The PDK used here is IHP SG13G2 with a modified .lib file: the timing, capacitance and power values were changed, while the .lef, .gds and wire RC files are unchanged. All results below are for the modified .lib, and differ from what the original PDK gives.

<file path="config.mk">
export PLATFORM = ihp-sg13g2
export DESIGN_NAME = lc3b_local_predictor
export DESIGN_NICKNAME = d
export VERILOG_FILES = /design/src/rtl/lc3b_local_predictor.sv
export SDC_FILE = /design/constraint.sdc
export NUM_CORES = 2
export LEC_CHECK = 0
export ABC_CLOCK_PERIOD_IN_PS = 4940
export BUFFER_PORTS_ARGS = -buffer_cell sg13g2_buf_2
export CAP_MARGIN = 25
export CORE_UTILIZATION = 68
export DETAILED_ROUTE_END_ITERATION = 8
export LIB_FILES = /design/modified/sg13g2_stdcell_typ_1p20V_25C.lib
export PLACE_DENSITY = 0.88
export SLEW_MARGIN = 20
export SYNTH_ARGS = -nofsm -noshare
export SYNTH_HDL_FRONTEND = slang
export SYNTH_SLANG_ARGS = --single-unit
</file>
<file path="constraint.sdc">
create_clock -name clk -period 4.94 [get_ports clk]
set_input_delay 1.235 -clock clk [delete_from_list [all_inputs] [get_ports clk]]
set_output_delay 1.235 -clock clk [all_outputs]
set_load 0.05 [all_outputs]
</file>
<file path="src/rtl/lc3b_local_predictor.sv">
`timescale 1ns/1ps
`default_nettype none
// ============================================================================
// lc3b_local_predictor : two-level local-history branch predictor (LHT + PHT)
// Revision: 1.0
// ============================================================================
module lc3b_local_predictor #(
  parameter int PC_LSB       = 1,
  parameter int LHT_IDX_BITS = 6,
  parameter int HIST_BITS    = 4,
  parameter int PHT_PC_BITS  = 6,
  parameter int CTR_BITS     = 2
) (
  input  logic                 clk,
  input  logic                 rst_n,
  output logic                 ready,
  input  logic                 pred_valid,
  input  logic [15:0]          pred_pc,
  output logic                 resp_valid,
  output logic                 resp_taken,
  output logic [HIST_BITS-1:0] resp_hist,
  input  logic                 update_valid,
  input  logic [15:0]          update_pc,
  input  logic [HIST_BITS-1:0] update_hist,
  input  logic                 update_taken,
  input  logic                 update_mispredict,
  output logic [15:0]          mispredict_count
);

  localparam int PHT_IDX_BITS = PHT_PC_BITS + HIST_BITS;
  localparam int SWEEP_BITS   = (LHT_IDX_BITS > PHT_IDX_BITS) ? LHT_IDX_BITS : PHT_IDX_BITS;
  localparam int LHT_DEPTH    = 1 << LHT_IDX_BITS;
  localparam int PHT_DEPTH    = 1 << PHT_IDX_BITS;
  localparam logic [CTR_BITS-1:0] CTR_WNT = {1'b0, {(CTR_BITS-1){1'b1}}};
  localparam logic [CTR_BITS-1:0] CTR_MAX = {CTR_BITS{1'b1}};

  typedef enum logic [0:0] {
    ST_INIT = 1'b0,
    ST_RUN  = 1'b1
  } state_e;

  state_e                  state_q, state_d;
  logic [SWEEP_BITS-1:0]   sweep_q, sweep_d;
  logic                    resp_valid_q, resp_valid_d;
  logic                    resp_taken_q, resp_taken_d;
  logic [HIST_BITS-1:0]    resp_hist_q, resp_hist_d;
  logic [15:0]             mcount_q, mcount_d;

  logic [HIST_BITS-1:0]    lht_mem [LHT_DEPTH];
  logic [CTR_BITS-1:0]     pht_mem [PHT_DEPTH];

  logic [LHT_IDX_BITS-1:0] pred_lht_idx, upd_lht_idx;
  logic [PHT_IDX_BITS-1:0] pred_pht_idx, upd_pht_idx;
  logic [HIST_BITS-1:0]    pred_hist, upd_lht_old;
  logic [CTR_BITS-1:0]     pred_ctr, upd_ctr;

  logic                    lht_we, pht_we;
  logic [LHT_IDX_BITS-1:0] lht_waddr;
  logic [PHT_IDX_BITS-1:0] pht_waddr;
  logic [HIST_BITS-1:0]    lht_wdata;
  logic [CTR_BITS-1:0]     pht_wdata;
  logic                    sweep_in_lht, sweep_in_pht;
  logic                    unused_pc_bits;

  assign unused_pc_bits = ^{pred_pc, update_pc};

  assign pred_lht_idx = pred_pc[PC_LSB +: LHT_IDX_BITS];
  assign pred_hist    = lht_mem[pred_lht_idx];
  assign pred_pht_idx = {pred_pc[PC_LSB +: PHT_PC_BITS], pred_hist};
  assign pred_ctr     = pht_mem[pred_pht_idx];

  // Training indexes the PHT with the returned snapshot, but shifts the live LHT entry.
  assign upd_lht_idx  = update_pc[PC_LSB +: LHT_IDX_BITS];
  assign upd_lht_old  = lht_mem[upd_lht_idx];
  assign upd_pht_idx  = {update_pc[PC_LSB +: PHT_PC_BITS], update_hist};
  assign upd_ctr      = pht_mem[upd_pht_idx];

  assign sweep_in_lht = ((sweep_q >> LHT_IDX_BITS) == '0);
  assign sweep_in_pht = ((sweep_q >> PHT_IDX_BITS) == '0);

  always_comb begin
    state_d      = state_q;
    sweep_d      = sweep_q;
    resp_valid_d = 1'b0;
    resp_taken_d = resp_taken_q;
    resp_hist_d  = resp_hist_q;
    mcount_d     = mcount_q;
    lht_we       = 1'b0;
    lht_waddr    = '0;
    lht_wdata    = '0;
    pht_we       = 1'b0;
    pht_waddr    = '0;
    pht_wdata    = '0;

    case (state_q)
      ST_INIT: begin
        sweep_d   = sweep_q + SWEEP_BITS'(1);
        lht_we    = sweep_in_lht;
        lht_waddr = sweep_q[LHT_IDX_BITS-1:0];
        lht_wdata = '0;
        pht_we    = sweep_in_pht;
        pht_waddr = sweep_q[PHT_IDX_BITS-1:0];
        pht_wdata = CTR_WNT;
        if (&sweep_q) begin
          state_d = ST_RUN;
        end
      end
      ST_RUN: begin
        if (pred_valid) begin
          resp_valid_d = 1'b1;
          resp_taken_d = pred_ctr[CTR_BITS-1];
          resp_hist_d  = pred_hist;
        end
        if (update_valid) begin
          lht_we    = 1'b1;
          lht_waddr = upd_lht_idx;
          lht_wdata = {upd_lht_old[HIST_BITS-2:0], update_taken};
          pht_we    = 1'b1;
          pht_waddr = upd_pht_idx;
          if (update_taken) begin
            pht_wdata = (upd_ctr == CTR_MAX) ? upd_ctr : upd_ctr + CTR_BITS'(1);
          end else begin
            pht_wdata = (upd_ctr == '0) ? upd_ctr : upd_ctr - CTR_BITS'(1);
          end
          if (update_mispredict && (mcount_q != 16'hFFFF)) begin
            mcount_d = mcount_q + 16'd1;
          end
        end
      end
      default: begin
        state_d = ST_INIT;
      end
    endcase
  end

  always_ff @(posedge clk or negedge rst_n) begin
    if (!rst_n) begin
      state_q      <= ST_INIT;
      sweep_q      <= '0;
      resp_valid_q <= 1'b0;
      resp_taken_q <= 1'b0;
      resp_hist_q  <= '0;
      mcount_q     <= '0;
    end else begin
      state_q      <= state_d;
      sweep_q      <= sweep_d;
      resp_valid_q <= resp_valid_d;
      resp_taken_q <= resp_taken_d;
      resp_hist_q  <= resp_hist_d;
      mcount_q     <= mcount_d;
    end
  end

  // Table storage has no reset; the INIT sweep establishes its contents.
  always_ff @(posedge clk) begin
    if (lht_we) begin
      lht_mem[lht_waddr] <= lht_wdata;
    end
    if (pht_we) begin
      pht_mem[pht_waddr] <= pht_wdata;
    end
  end

  assign ready            = (state_q == ST_RUN);
  assign resp_valid       = resp_valid_q;
  assign resp_taken       = resp_taken_q;
  assign resp_hist        = resp_hist_q;
  assign mispredict_count = mcount_q;

endmodule
`default_nettype wire

</file>
<file path="ihp-sg13g2_excerpts/config.mk">
# Some lines of ihp-sg13g2/config.mk
# A value set with ?= is a default, which the design's own settings replace.
export DONT_USE_CELLS += \
sg13g2_lgcp_1 \
sg13g2_sighold \
sg13g2_slgcp_1 \
sg13g2_dfrbp_2
export IO_PLACER_V ?= Metal2
export IO_PLACER_H ?= Metal3
export CORE_MARGIN ?= 17.5
export PLACE_DENSITY ?= 0.65
export MIN_ROUTING_LAYER    ?= Metal2
export MAX_ROUTING_LAYER    ?= Metal5
</file>
<file path="ihp-sg13g2_excerpts/tech.lef">
# Some lines of ihp-sg13g2/lef/sg13g2_tech.lef
LAYER Metal2
  TYPE ROUTING ;
  DIRECTION VERTICAL ;
  PITCH 0.48 ;
  WIDTH 0.20 ;
END Metal2
LAYER Metal3
  TYPE ROUTING ;
  DIRECTION HORIZONTAL ;
  PITCH 0.42 ;
  WIDTH 0.20 ;
END Metal3
LAYER Metal4
  TYPE ROUTING ;
  DIRECTION VERTICAL ;
  PITCH 0.48 ;
  WIDTH 0.20 ;
END Metal4
LAYER Metal5
  TYPE ROUTING ;
  DIRECTION HORIZONTAL ;
  PITCH 0.42 ;
  WIDTH 0.20 ;
END Metal5
# Some lines of ihp-sg13g2/lef/sg13g2_stdcell.lef
SITE CoreSite
  CLASS CORE ;
  SIZE 0.48 BY 3.78 ;
END CoreSite
</file>
<file path="ihp-sg13g2_excerpts/setRC.tcl">
# Some lines of ihp-sg13g2/setRC.tcl
# Resistance in kohm and capacitance in pF, per um of wire. Final timing uses extracted values instead.
set_layer_rc -layer Metal2 -resistance 2.53519E-03 -capacitance 1.69121E-04
set_layer_rc -layer Metal3 -resistance 1.54329E-03 -capacitance 1.82832E-04
set_layer_rc -layer Metal4 -resistance 6.31424E-04 -capacitance 1.66454E-04
set_layer_rc -layer Metal5 -resistance 6.84051E-04 -capacitance 8.57431E-05
set_wire_rc -signal -resistance 2.07259E-03 -capacitance 1.73072E-04
set_wire_rc -clock -resistance 2.48603E-03 -capacitance 1.44812E-04
</file>
<file path="ihp-sg13g2_excerpts/modified/cells.lib">
/* Modified .lib (not the original IHP SG13G2 values) */
/* Excerpt of the modified library that the flow read. It holds, for a selection of cell families,
   the type with the most instances after synthesis. It also covers part of the worst setup path
   after layout. Some of that path's arcs have their delay table, with only the index points near
   the path's slews and loads. Where several tables fit an arc's edges, the slowest sets its delay;
   tables that set no delay on this path are left out. Further tables are examples, with their first
   few index points only. Everything else is left out. */
/* /design/modified/sg13g2_stdcell_typ_1p20V_25C.lib (modified) */
library (sg13g2_stdcell_typ_1p20V_25C) {
  delay_model : table_lookup;
  capacitive_load_unit (1,pf);
  leakage_power_unit : "1pW";
  time_unit : "1ns";
  voltage_unit : "1V";
  input_threshold_pct_fall : 50;
  input_threshold_pct_rise : 50;
  nom_voltage : 1.2;
  output_threshold_pct_fall : 50;
  output_threshold_pct_rise : 50;
  slew_lower_threshold_pct_fall : 20;
  slew_lower_threshold_pct_rise : 20;
  slew_upper_threshold_pct_fall : 80;
  slew_upper_threshold_pct_rise : 80;
  power_lut_template (POWER_7x7ds1) {
    variable_1 : input_transition_time;
    variable_2 : total_output_net_capacitance;
  }
  lu_table_template (TIMING_DELAY_7x7ds1) {
    variable_1 : input_net_transition;
    variable_2 : total_output_net_capacitance;
  }
  power_lut_template (passive_POWER_7x1ds1) {
    variable_1 : input_transition_time;
  }
  cell (sg13g2_a21oi_1) {
    area : 9.072;
    cell_leakage_power : 75.5548;
    pin (Y) {
      direction : "output";
      function : "!((A1*A2)+B1)";
      max_capacitance : 0.3;
      timing () {
        related_pin : "B1";
        timing_sense : negative_unate;
        timing_type : combinational;
        when : "(A1 * !A2)";
        cell_rise (TIMING_DELAY_7x7ds1) {
          index_1 ("0.0186, 0.0966, 0.174");
          index_2 ("0.001, 0.0234, 0.039");
          values ( \
            "0.0491195, 0.197449, 0.297991", \
            "0.0793364, 0.236562, 0.337379", \
            "0.0977497, 0.273863, 0.375731" \
          );
        }
      }
    }
    pin (A1) {
      direction : "input";
      capacitance : 0.00355643;
    }
    pin (A2) {
      direction : "input";
      capacitance : 0.0035984;
    }
    pin (B1) {
      direction : "input";
      capacitance : 0.00339638;
    }
  }
  cell (sg13g2_and2_1) {
    area : 9.072;
    cell_leakage_power : 75.6855;
    pin (X) {
      direction : "output";
      function : "(A*B)";
      max_capacitance : 0.3;
      timing () {
        related_pin : "A";
        timing_sense : positive_unate;
        timing_type : combinational;
        cell_rise (TIMING_DELAY_7x7ds1) {
          index_1 ("0.0186, 0.0966, 0.174");
          index_2 ("0.001, 0.0234, 0.039");
          values ( \
            "0.0828719, 0.168853, 0.223481", \
            "0.123109, 0.210306, 0.26484", \
            "0.149514, 0.237744, 0.29256" \
          );
        }
      }
    }
    pin (A) {
      direction : "input";
      capacitance : 0.0029748;
    }
    pin (B) {
      direction : "input";
      capacitance : 0.00296726;
    }
  }
  cell (sg13g2_buf_16) {
    area : 45.36;
    pin (X) {
      direction : "output";
      function : "A";
      max_capacitance : 4.8;
      timing () {
        related_pin : "A";
        timing_sense : positive_unate;
        timing_type : combinational;
        cell_rise (TIMING_DELAY_7x7ds1) {
          index_1 ("0.0186, 0.0966, 0.174");
          index_2 ("0.001, 0.3744");
          values ( \
            "0.0682829, 0.158529", \
            "0.114204, 0.205907", \
            "0.143992, 0.238154" \
          );
        }
      }
    }
    pin (A) {
      direction : "input";
      capacitance : 0.0170499;
    }
  }
  cell (sg13g2_buf_8) {
    area : 23.5872;
    cell_leakage_power : 367.126;
    pin (X) {
      direction : "output";
      function : "A";
      max_capacitance : 2.4;
    }
    pin (A) {
      direction : "input";
      capacitance : 0.00856578;
    }
  }
  cell (sg13g2_dfrbpq_1) {
    area : 48.9888;
    cell_leakage_power : 234.837;
    pin (Q) {
      direction : "output";
      function : "IQ";
      max_capacitance : 0.3;
      timing () {
        related_pin : "CLK";
        timing_sense : non_unate;
        timing_type : rising_edge;
        cell_rise (TIMING_DELAY_7x7ds1) {
          index_1 ("0.0186, 0.0966");
          index_2 ("0.001, 0.0234");
          values ( \
            "0.131302, 0.186107", \
            "0.162862, 0.21815" \
          );
        }
      }
    }
    pin (CLK) {
      direction : "input";
      capacitance : 0.00332362;
      internal_power () {
        rise_power (passive_POWER_7x1ds1) {
          index_1 ("0.0186, 0.0966, 0.174");
          values ( \
            "0.0082851, 0.00799537, 0.00801517" \
          );
        }
      }
    }
    pin (D) {
      direction : "input";
      capacitance : 0.00170354;
    }
    pin (RESET_B) {
      direction : "input";
      capacitance : 0.00610399;
    }
    ff (IQ,IQN) {
      clear : "RESET_B'";
      clocked_on : "CLK";
      next_state : "D";
    }
  }
  cell (sg13g2_inv_1) {
    area : 5.4432;
    cell_leakage_power : 32.1316;
    pin (Y) {
      direction : "output";
      function : "!(A)";
      max_capacitance : 0.3;
      timing () {
        related_pin : "A";
        timing_sense : negative_unate;
        timing_type : combinational;
        cell_rise (TIMING_DELAY_7x7ds1) {
          index_1 ("0.0186, 0.0966");
          index_2 ("0.001, 0.0234");
          values ( \
            "0.0156292, 0.0645216", \
            "0.0302734, 0.096808" \
          );
        }
      }
    }
    pin (A) {
      direction : "input";
      capacitance : 0.00326889;
    }
  }
  cell (sg13g2_mux4_1) {
    area : 38.1024;
    cell_leakage_power : 167.391;
    pin (X) {
      direction : "output";
      function : "(A0*(!S0*!S1))+(A1*(S0*!S1))+(A2*(!S0*S1))+(A3*(S0*S1))";
      max_capacitance : 0.3;
      timing () {
        related_pin : "A1";
        timing_sense : positive_unate;
        timing_type : combinational;
        cell_rise (TIMING_DELAY_7x7ds1) {
          index_1 ("0.3294, 0.6408");
          index_2 ("0.001, 0.0234");
          values ( \
            "0.283916, 0.38203", \
            "0.362981, 0.466545" \
          );
        }
      }
      internal_power () {
        related_pin : "S1";
        rise_power (POWER_7x7ds1) {
          index_1 ("0.0186, 0.0966, 0.174");
          index_2 ("0.001, 0.0234");
          values ( \
            "0.00550299, 0.0057244", \
            "0.0057201, 0.00598828", \
            "0.00592135, 0.00612418" \
          );
        }
      }
    }
    pin (A0) {
      direction : "input";
      capacitance : 0.00247634;
    }
    pin (A1) {
      direction : "input";
      capacitance : 0.00245617;
    }
    pin (A2) {
      direction : "input";
      capacitance : 0.00247513;
    }
    pin (A3) {
      direction : "input";
      capacitance : 0.0025301;
    }
    pin (S0) {
      direction : "input";
      capacitance : 0.00734141;
    }
    pin (S1) {
      direction : "input";
      capacitance : 0.00446606;
    }
  }
  cell (sg13g2_nand2_1) {
    area : 7.2576;
    cell_leakage_power : 44.6851;
    pin (Y) {
      direction : "output";
      function : "!(A*B)";
      max_capacitance : 0.3;
      timing () {
        related_pin : "B";
        timing_sense : negative_unate;
        timing_type : combinational;
        cell_fall (TIMING_DELAY_7x7ds1) {
          index_1 ("0.0186, 0.0966, 0.174");
          index_2 ("0.001, 0.0234");
          values ( \
            "0.0361127, 0.13202", \
            "0.0614852, 0.170012", \
            "0.0761903, 0.20225" \
          );
        }
      }
      internal_power () {
        related_pin : "B";
        rise_power (POWER_7x7ds1) {
          index_1 ("0.0186, 0.0966, 0.174");
          index_2 ("0.001, 0.0234");
          values ( \
            "0.00149616, 0.00160932", \
            "0.00137915, 0.00150491", \
            "0.00146838, 0.00145761" \
          );
        }
      }
    }
    pin (A) {
      direction : "input";
      capacitance : 0.00251076;
    }
    pin (B) {
      direction : "input";
      capacitance : 0.00259096;
    }
  }
  cell (sg13g2_nor2_1) {
    area : 7.2576;
    cell_leakage_power : 30.6817;
    pin (Y) {
      direction : "output";
      function : "!(A+B)";
      max_capacitance : 0.3;
      timing () {
        related_pin : "B";
        timing_sense : negative_unate;
        timing_type : combinational;
        cell_fall (TIMING_DELAY_7x7ds1) {
          index_1 ("0.0186, 0.0966, 0.174");
          index_2 ("0.001, 0.0234, 0.039");
          values ( \
            "0.0168928, 0.0567803, 0.0833225", \
            "0.0332613, 0.0922314, 0.121037", \
            "0.0419986, 0.118701, 0.152605" \
          );
        }
      }
    }
    pin (A) {
      direction : "input";
      capacitance : 0.00285824;
    }
    pin (B) {
      direction : "input";
      capacitance : 0.00274392;
    }
  }
  cell (sg13g2_o21ai_1) {
    area : 9.072;
    cell_leakage_power : 77.2504;
    pin (Y) {
      direction : "output";
      function : "!((A1+A2)*B1)";
      max_capacitance : 0.3;
      timing () {
        related_pin : "A1";
        timing_sense : negative_unate;
        timing_type : combinational;
        cell_fall (TIMING_DELAY_7x7ds1) {
          index_1 ("0.174, 0.3294, 0.6408");
          index_2 ("0.001, 0.0234");
          values ( \
            "0.10247, 0.23518", \
            "0.127076, 0.290186", \
            "0.156855, 0.374442" \
          );
        }
      }
    }
    pin (A1) {
      direction : "input";
      capacitance : 0.00445045;
    }
    pin (A2) {
      direction : "input";
      capacitance : 0.00440959;
    }
    pin (B1) {
      direction : "input";
      capacitance : 0.00423671;
    }
  }
  cell (sg13g2_or2_1) {
    area : 9.072;
    cell_leakage_power : 51.7028;
    pin (X) {
      direction : "output";
      function : "(A+B)";
      max_capacitance : 0.3;
      timing () {
        related_pin : "A";
        timing_sense : positive_unate;
        timing_type : combinational;
        cell_rise (TIMING_DELAY_7x7ds1) {
          index_1 ("0.0186, 0.0966, 0.174");
          index_2 ("0.001, 0.0234, 0.039");
          values ( \
            "0.042275, 0.0917557, 0.124331", \
            "0.0701478, 0.120021, 0.152636", \
            "0.0881227, 0.138648, 0.171232" \
          );
        }
      }
    }
    pin (A) {
      direction : "input";
      capacitance : 0.00293781;
    }
    pin (B) {
      direction : "input";
      capacitance : 0.00273357;
    }
  }
  cell (sg13g2_tiehi) {
    area : 7.2576;
    cell_leakage_power : 43.5496;
    pin (L_HI) {
      direction : "output";
      function : "1";
    }
  }
  cell (sg13g2_xnor2_1) {
    area : 14.5152;
    cell_leakage_power : 74.0115;
    pin (Y) {
      direction : "output";
      function : "!(A^B)";
      max_capacitance : 0.3;
      timing () {
        related_pin : "A";
        timing_sense : non_unate;
        timing_type : combinational;
        cell_rise (TIMING_DELAY_7x7ds1) {
          index_1 ("0.0186, 0.0966");
          index_2 ("0.001, 0.0234, 0.039");
          values ( \
            "0.0484125, 0.165909, 0.245949", \
            "0.0729246, 0.194539, 0.274902" \
          );
        }
      }
    }
    pin (A) {
      direction : "input";
      capacitance : 0.00601532;
    }
    pin (B) {
      direction : "input";
      capacitance : 0.00544449;
    }
  }
}
</file>
Results with the modified .lib:
---- Word-level counts from Yosys, hierarchy flattened ----
Memory sizes are Yosys's and may differ from the RTL's. A register that Yosys moved wholly into a read port is not among the register bits.
Index checks and enable logic that the tools add are counted.
cells by class
  $add $sub $neg .......................... 4
  multipliers ............................. 0
  div/mod/pow operators ................... 0
  $lt $le $gt $ge ......................... 0
  eq/ne operators ......................... 2
  shifts and indexed selects .............. 0
  muxes and demuxes ....................... 22
  bitwise logic cells ..................... 1
  reductions and logical operators ........ 7
operators with widths
  operator                                          number
  one-hot mux 10 bit (2 select lines)               1
  adder 16 x 1 -> 16 bit, second input constant     1
  != test 16 bit, second input constant             1
  one-hot mux 6 bit (2 select lines)                1
  adder 10 x 1 -> 10 bit, second input constant     1
  logical NOT 10 bit                                1
  2-to-1 mux 10 bit                                 1
  AND reduction 10 bit                              1
  2-to-1 mux 1 bit                                  9
  2-to-1 mux 2 bit                                  4
  one-hot mux 4 bit (2 select lines)                1
  2-to-1 mux 6 bit                                  1
  2-to-1 mux 4 bit                                  1
  one-hot mux 1 bit (2 select lines)                2
  one-hot mux 2 bit (2 select lines)                1
  AND reduction 3 bit                               1
  adder 2 x 1 -> 2 bit, second input constant       1
  == test 2 bit, second input constant              1
  logical NOT 2 bit                                 1
  AND reduction 2 bit                               1
  subtractor 2 x 1 -> 2 bit, second input constant  1
  logical AND 1 bit                                 1
  logical NOT 1 bit                                 1
  inverter 1 bit                                    1
word-level totals
  bits in registers ....................... 32
  bits in latches ......................... 0
  bits in writable memories ............... 2,304
  ROM bits ................................ 0
  bits of input ports ..................... 42
  output and inout port bits .............. 23
  word-level logic and storage cells ...... 43
  memories ................................ 2
memory list
  name     depth  width  rd ports  clocked after Yosys merged registers in  wr ports  line  RTL
  pht_mem  1,024  2      2         1                                        1         50    logic [CTR_BITS-1:0] pht_mem [PHT_DEPTH];
  lht_mem  64     4      2         0                                        1         49    logic [HIST_BITS-1:0] lht_mem [LHT_DEPTH];

---- Depth between registers and ports, before layout ----
An unclocked memory read counts as a cell.
  word-level depth ........................ 6
  depth in mapped cells ................... 21
  mapped depth without buffers ............ 13

---- Least setup slack after synthesis ----
No wires, ideal clock.
  kind .................................... input -> register
  from .................................... input port update_hist[2]
  to ...................................... memory pht_mem[904][1]
  setup time .............................. 106 ps
  arrival time ............................ 3,665 ps
  data required time ...................... 4,834 ps
  path slack .............................. 1,169 ps
  cell stages on the path ................. 17
  buffers on the path ..................... 9
  cell sequence ........................... buf_16 -> buf_16 -> buf_8 -> buf_8 -> mux4_1 -> mux4_1 -> mux4_1 -> mux4_1 -> mux4_1 -> o21ai_1 -> a21o_2 -> buf_8 -> buf_16 -> buf_16 -> buf_16 -> buf_16 -> o21ai_1
between the ends
  cells in the longest elaborated chain, start to end .. 6
  elaborated cells on any way between the ends .. 12
  classes of those cells .................. 2 x add/sub; 1 x eq/ne; 7 x mux; 1 x reduce/logical; 1 x memory
RTL lines
  element                                                  line      RTL
  start: declaration                                       24        input logic [HIST_BITS-1:0] update_hist,
  memory (1024 x 2 bit)                                    -
  subtractor 2 x 1 -> 2 bit, or another cell as far along  123       pht_wdata = (upd_ctr == '0) ? upd_ctr : upd_ctr - CTR_BITS'(1);
  2-to-1 mux 2 bit, on equally long branches               123, 121
  2-to-1 mux 2 bit                                         120       if (update_taken) begin
  2-to-1 mux 2 bit                                         114       if (update_valid) begin
  one-hot mux 2 bit (2 select lines)                       95        case (state_q)
  end: declaration                                         50
Several ways; a longest one is shown, not always the timed one.

---- Worst setup path after layout ----
  from .................................... input port update_hist[1]
  to ...................................... memory pht_mem[306][0]
Same word-level chain as after synthesis.

---- Use of the excerpt's cells after synthesis ----
instances and area
  cell type                      number  total area (um2)
  nand2_1                        3,247   23,565.4
  dfrbpq_1                       2,337   114,486.8
  o21ai_1                        2,154   19,541.1
  mux4_1                         966     36,806.9
  buf_8                          372     8,774.4
  nor2_1                         240     1,741.8
  a21oi_1                        67      607.8
  inv_1                          64      348.4
  buf_16                         47      2,131.9
  and2_1                         23      208.7
  xnor2_1                        16      232.2
  or2_1                          10      90.7
  tiehi                          1       7.3
  types not in the excerpt (23)  1,387   17,632.9
  all cells                      10,931  226,176.5

---- Worst setup path after layout, arc by arc ----
Extracted parasitics: loads include the wires, and delays are computed at the effective capacitance, not at the whole load.
start of the path
  kind .................................... input -> register
  input arrival ........................... 1.2350 ns
arc by arc
  cell type  timing arc  transitions   input wire delay (ns)  input slew (ns)  output load (pF)  cell delay (ns)
  buf_2      A -> X      rise -> rise  0.0001                 0.0001           0.1392            0.2937
  buf_8      A -> X      rise -> rise  0.0120                 0.3522           0.1582            0.2668
  buf_1      A -> X      rise -> rise  0.0020                 0.1228           0.0564            0.3025
  buf_2      A -> X      rise -> rise  0.0011                 0.2857           0.0855            0.3311
  mux2_1     S -> X      rise -> rise  0.0003                 0.2204           0.0046            0.1872
  nor2_1     B -> Y      rise -> fall  0.0000                 0.0447           0.0040            0.0286
  a21oi_1    B1 -> Y     fall -> rise  0.0000                 0.0271           0.0344            0.2717
  mux4_1     A1 -> X     rise -> rise  0.0014                 0.3347           0.0099            0.3243
  mux2_1     A1 -> X     rise -> rise  0.0001                 0.0850           0.0305            0.2312
  nand2_1    B -> Y      rise -> fall  0.0014                 0.1580           0.0142            0.1453
  o21ai_1    B1 -> Y     fall -> rise  0.0003                 0.1860           0.0056            0.1016
  mux4_1     A0 -> X     rise -> rise  0.0001                 0.1473           0.0208            0.3061
  a21oi_2    A2 -> Y     rise -> fall  0.0004                 0.1263           0.0214            0.1391
  a21oi_2    A2 -> Y     fall -> rise  0.0006                 0.0968           0.0300            0.1853
  buf_8      A -> X      rise -> rise  0.0011                 0.1965           0.1787            0.2298
  buf_16     A -> X      rise -> rise  0.0153                 0.1328           0.0953            0.1505
  buf_4      A -> X      rise -> rise  0.0025                 0.0497           0.0363            0.1420
  buf_8      A -> X      rise -> rise  0.0002                 0.0633           0.0130            0.1004
  buf_1      A -> X      rise -> rise  0.0001                 0.0270           0.0614            0.2734
  o21ai_1    A1 -> Y     rise -> fall  0.0018                 0.3099           0.0123            0.2040
at the end point
  arrival time ............................ 5.4906 ns
  data required time ...................... 5.4091 ns
  path slack .............................. -0.0815 ns

Results with the modified .lib:
==> results.ini <==
[worst_setup_path]
rrSetupSlack_ns=1.05
critPathRequiredTime_ns=5.41
rr_worst_depth=17
crit_path_start_kind=input port
worstReg2RegStart=lht_mem[19][3]
r2r_end=resp_taken
arrival_ns=5.49
crit_path_max_fanout=8
end_kind=register
path_class=input port to register

[sta]
drv_slew=0
layout_setup_ws_ns=-0.0815
finalCriticalPeriod_ns=5.02
skew_ns=0.0294
relSlewSlack=0.619
fmax_ghz=0.199
whs_ns=0.253
rsz0062_at_grt=false
setup_viol=8
fin_crit_sh=1.02
tightest_slew_ns=0.956
finalHoldViolations=0
drv_fanout=1

[clock_network]
clk_latency_ns=0.62
cts_inserted_buffers=374
clkSinkCount=2337
clk_pin_slew_ns=0.03
root_buffer=buf_16
clk_path_buf_depth=4
postCtsHoldBufs=0
h-tree-depth=6
tritoncts=built

[run_status]
violations=max-fanout violations, negative setup slack
run_status=complete, but fails checks

[synthesis]
ys_seq_elements=2337
ys.flop_type=dfrbpq_1
ys_top_cells_by_area=dfrbpq_1 51%, mux4_1 16%, nand2_1 10%
syn_inst=10900
synth_simple_gate_area_frac=0.125
synth_top_area_frac=0.506
yosysSeqAreaShare=0.506
synth_cell_types=36
syn_area_mm2=0.226
yosysWarnings=1
synth_common_cells=3247 x nand2_1, 2337 x dfrbpq_1, 2154 x o21ai_1
syn_area_per_cell_um2=20.7
synth.area.mux_share=0.203
synth-xor-area-share=0.00154
synth_compound_area_frac=0.0935
post-synth-top-count-cell=nand2_1
yosysTopAreaCell=dfrbpq_1
synth_comb_area_leader=multiplexers

[grt]
grt_pass1_wl_um=1050000
grt_start_max_net_pins=17
first_global_vias=111000
overflow=0
antenna_found_initial=1
grt_usage=0.250

[placement]
port_buffers=44
gp_congestion=0.574
dp_hpwl_um=440000

[pwr]
switching_power_mw=8.28
vdd_ir_drop_max_mv=10.5
seq_power_share=0.436
cellInternalPower_mw=35.6
p_sw_frac=0.189
pwr-share-comb=0.054
p_leak_nw=4080
pwr_density_cell_mw_per_mm2=165
totalPowerFinal_mw=43.9
clkPwrFrac=0.510

[drt]
wirelength_um=757000
vias_per_cell=8.43
ant_nets=0
routedWlPerCell_um=53.0
drtIter0Drc=18700
first_pass_iters=6
drc=0
wl_metal3_um=275000
vias=120000
metal2_length_um=293000
top_layer_used=Metal5
dr_wl_metal4_um=175000

[worst_hold_path]
hold-path-cell-count=1
whs_endpoint=mispredict_count[2]
min_from=mispredict_count[2]
hp-class=register to register

[finish]
area_delta_synth_final_pct=17.7
nNetsFinal=14300
drive_gt1_frac=0.0918
antennaDiodeCount=0

[die]
taps=0
initial_core_util=0.683
die_h_um=612
die_area_mm2=0.374
rows=152
coreArea_mm2=0.331
die_width_um=612
ioPinCount=65

[job]
maxCapViolCount=0

[cell families (layout without fill, tap and decap cells)]
| logic type | Yosys count | in the layout |
|---|---|---|
| AOI/OAI and AO/OA | 2300 | 2300 |
| buffers and inverters | 1018 | 2067 |
| xor gates and xnor gates | 24 | 24 |
| and+or+nand+nor | 3787 | 3787 |
| other | 1 | 2304 |
| DFF | 2337 | 2337 |
| muxes | 1464 | 1464 |
[critical path, stage by stage]
cell and delay [ns]:
buf_2 0.29, buf_8 0.27, buf_1 0.30, buf_2 0.33
mux2_1 0.19, nor2_1 0.03, a21oi_1 0.27, mux4_1 0.32
mux2_1 0.23, nand2_1 0.15, o21ai_1 0.10, mux4_1 0.31
a21oi_2 0.14, a21oi_2 0.19, buf_8 0.23, buf_16 0.15
buf_4 0.14, buf_8 0.10, buf_1 0.27, o21ai_1 0.20
[per-layer routing]
layer	vias to the layer above	global-route usage
Metal3	16200	0.329
Metal2	57000	0.571
Metal1	46000	-
Metal4	1284	0.125
Metal5	-	0.00807
[through the flow]
stage / cells / setup TNS (ns) / util / setup WS [ns] / instance area [um2]
floorplan: 13200 / 0 / - / 1.17 / 243000
global placement: 13900 / -31.49 / 0.749 / -0.189 / 248000
detailed placement: 13900 / -496.56 / 0.749 / -0.987 / 248000
CTS: 14300 / 0 / 0.804 / 0.0137 / 266000
global route: 14300 / 0 / 0.804 / 0.0233 / 266000
finish: 14300 / -0.324 / 0.804 / -0.0815 / 266000
[final cells by class]
cell class                      instances  area, um2
Tie cell                             2304      16700
Fill cell                            9426      64800
Clock buffer                          402      18200
Timing Repair Buffer                 1598      20800
Sequential cell                      2337     114000
Clock inverter                          1       5.44
Multi-Input combinational cell       7575      95600
Inverter                               66        363
[worst max-delay path by stage]
| stage | endpoint | startpoint | cells after the start |
|---|---|---|---|
| after floorplan | pht_mem[904][1] | update_hist[2] | 17 |
| after global placement | resp_taken | pred_pc[3] | 21 |
| after detailed placement | pht_mem[316][0] | update_hist[0] | 23 |
| after CTS | pht_mem[67][0] | update_hist[0] | 23 |
| after global routing | pht_mem[306][0] | update_hist[0] | 22 |
| final | pht_mem[306][0] | update_hist[1] | 20 |
[power by group through the flow]
stage                     registers, mW  logic [mW]  clock network [mW]
after floorplan                    19.3        1.66                   0
after global placement             19.3        2.07                   0
after detailed placement           19.3        2.09                   0
after CTS                          19.1        2.14                21.8
after global routing               19.1        2.38                22.7
final                              19.1        2.36                22.4
[flip-flops by register name (all words and copies together) (netlist names)]
signal            flops
resp_taken            1
lht_mem             256
resp_hist             4
ready                 1
resp_valid            1
pht_mem            2048
sweep_q              10
mispredict_count     16
[what timing repair did]
action                     in CTS  in global routing
pin swaps                       0                  1
setup endpoints to repair      37                 82
gates resized for setup         9                 14
setup buffers                   0                  0
[placed cells by master, fill, tap and decap left out, drive strengths merged]
master,Yosys,routed
nand4,21,21
xnor2,16,16
and4,5,5
xor2,8,8
a21o,20,20
buf,952,2000
or4,8,8
or2,10,10
nand2b,56,56
a22oi,32,32
or3,8,8
dfrbpq,2337,2337
nand3b,3,3
nor4,27,27
o21ai,2154,2154
and3,7,7
inv,66,67
a21oi,70,70
nor3,54,54
nand3,40,40
tiehi,1,2304
nor2,240,240
a221oi,24,24
mux2,498,498
nand2,3248,3248
mux4,966,966
and2,23,23
nor2b,37,37
Power figures use the tool's default switching activity.
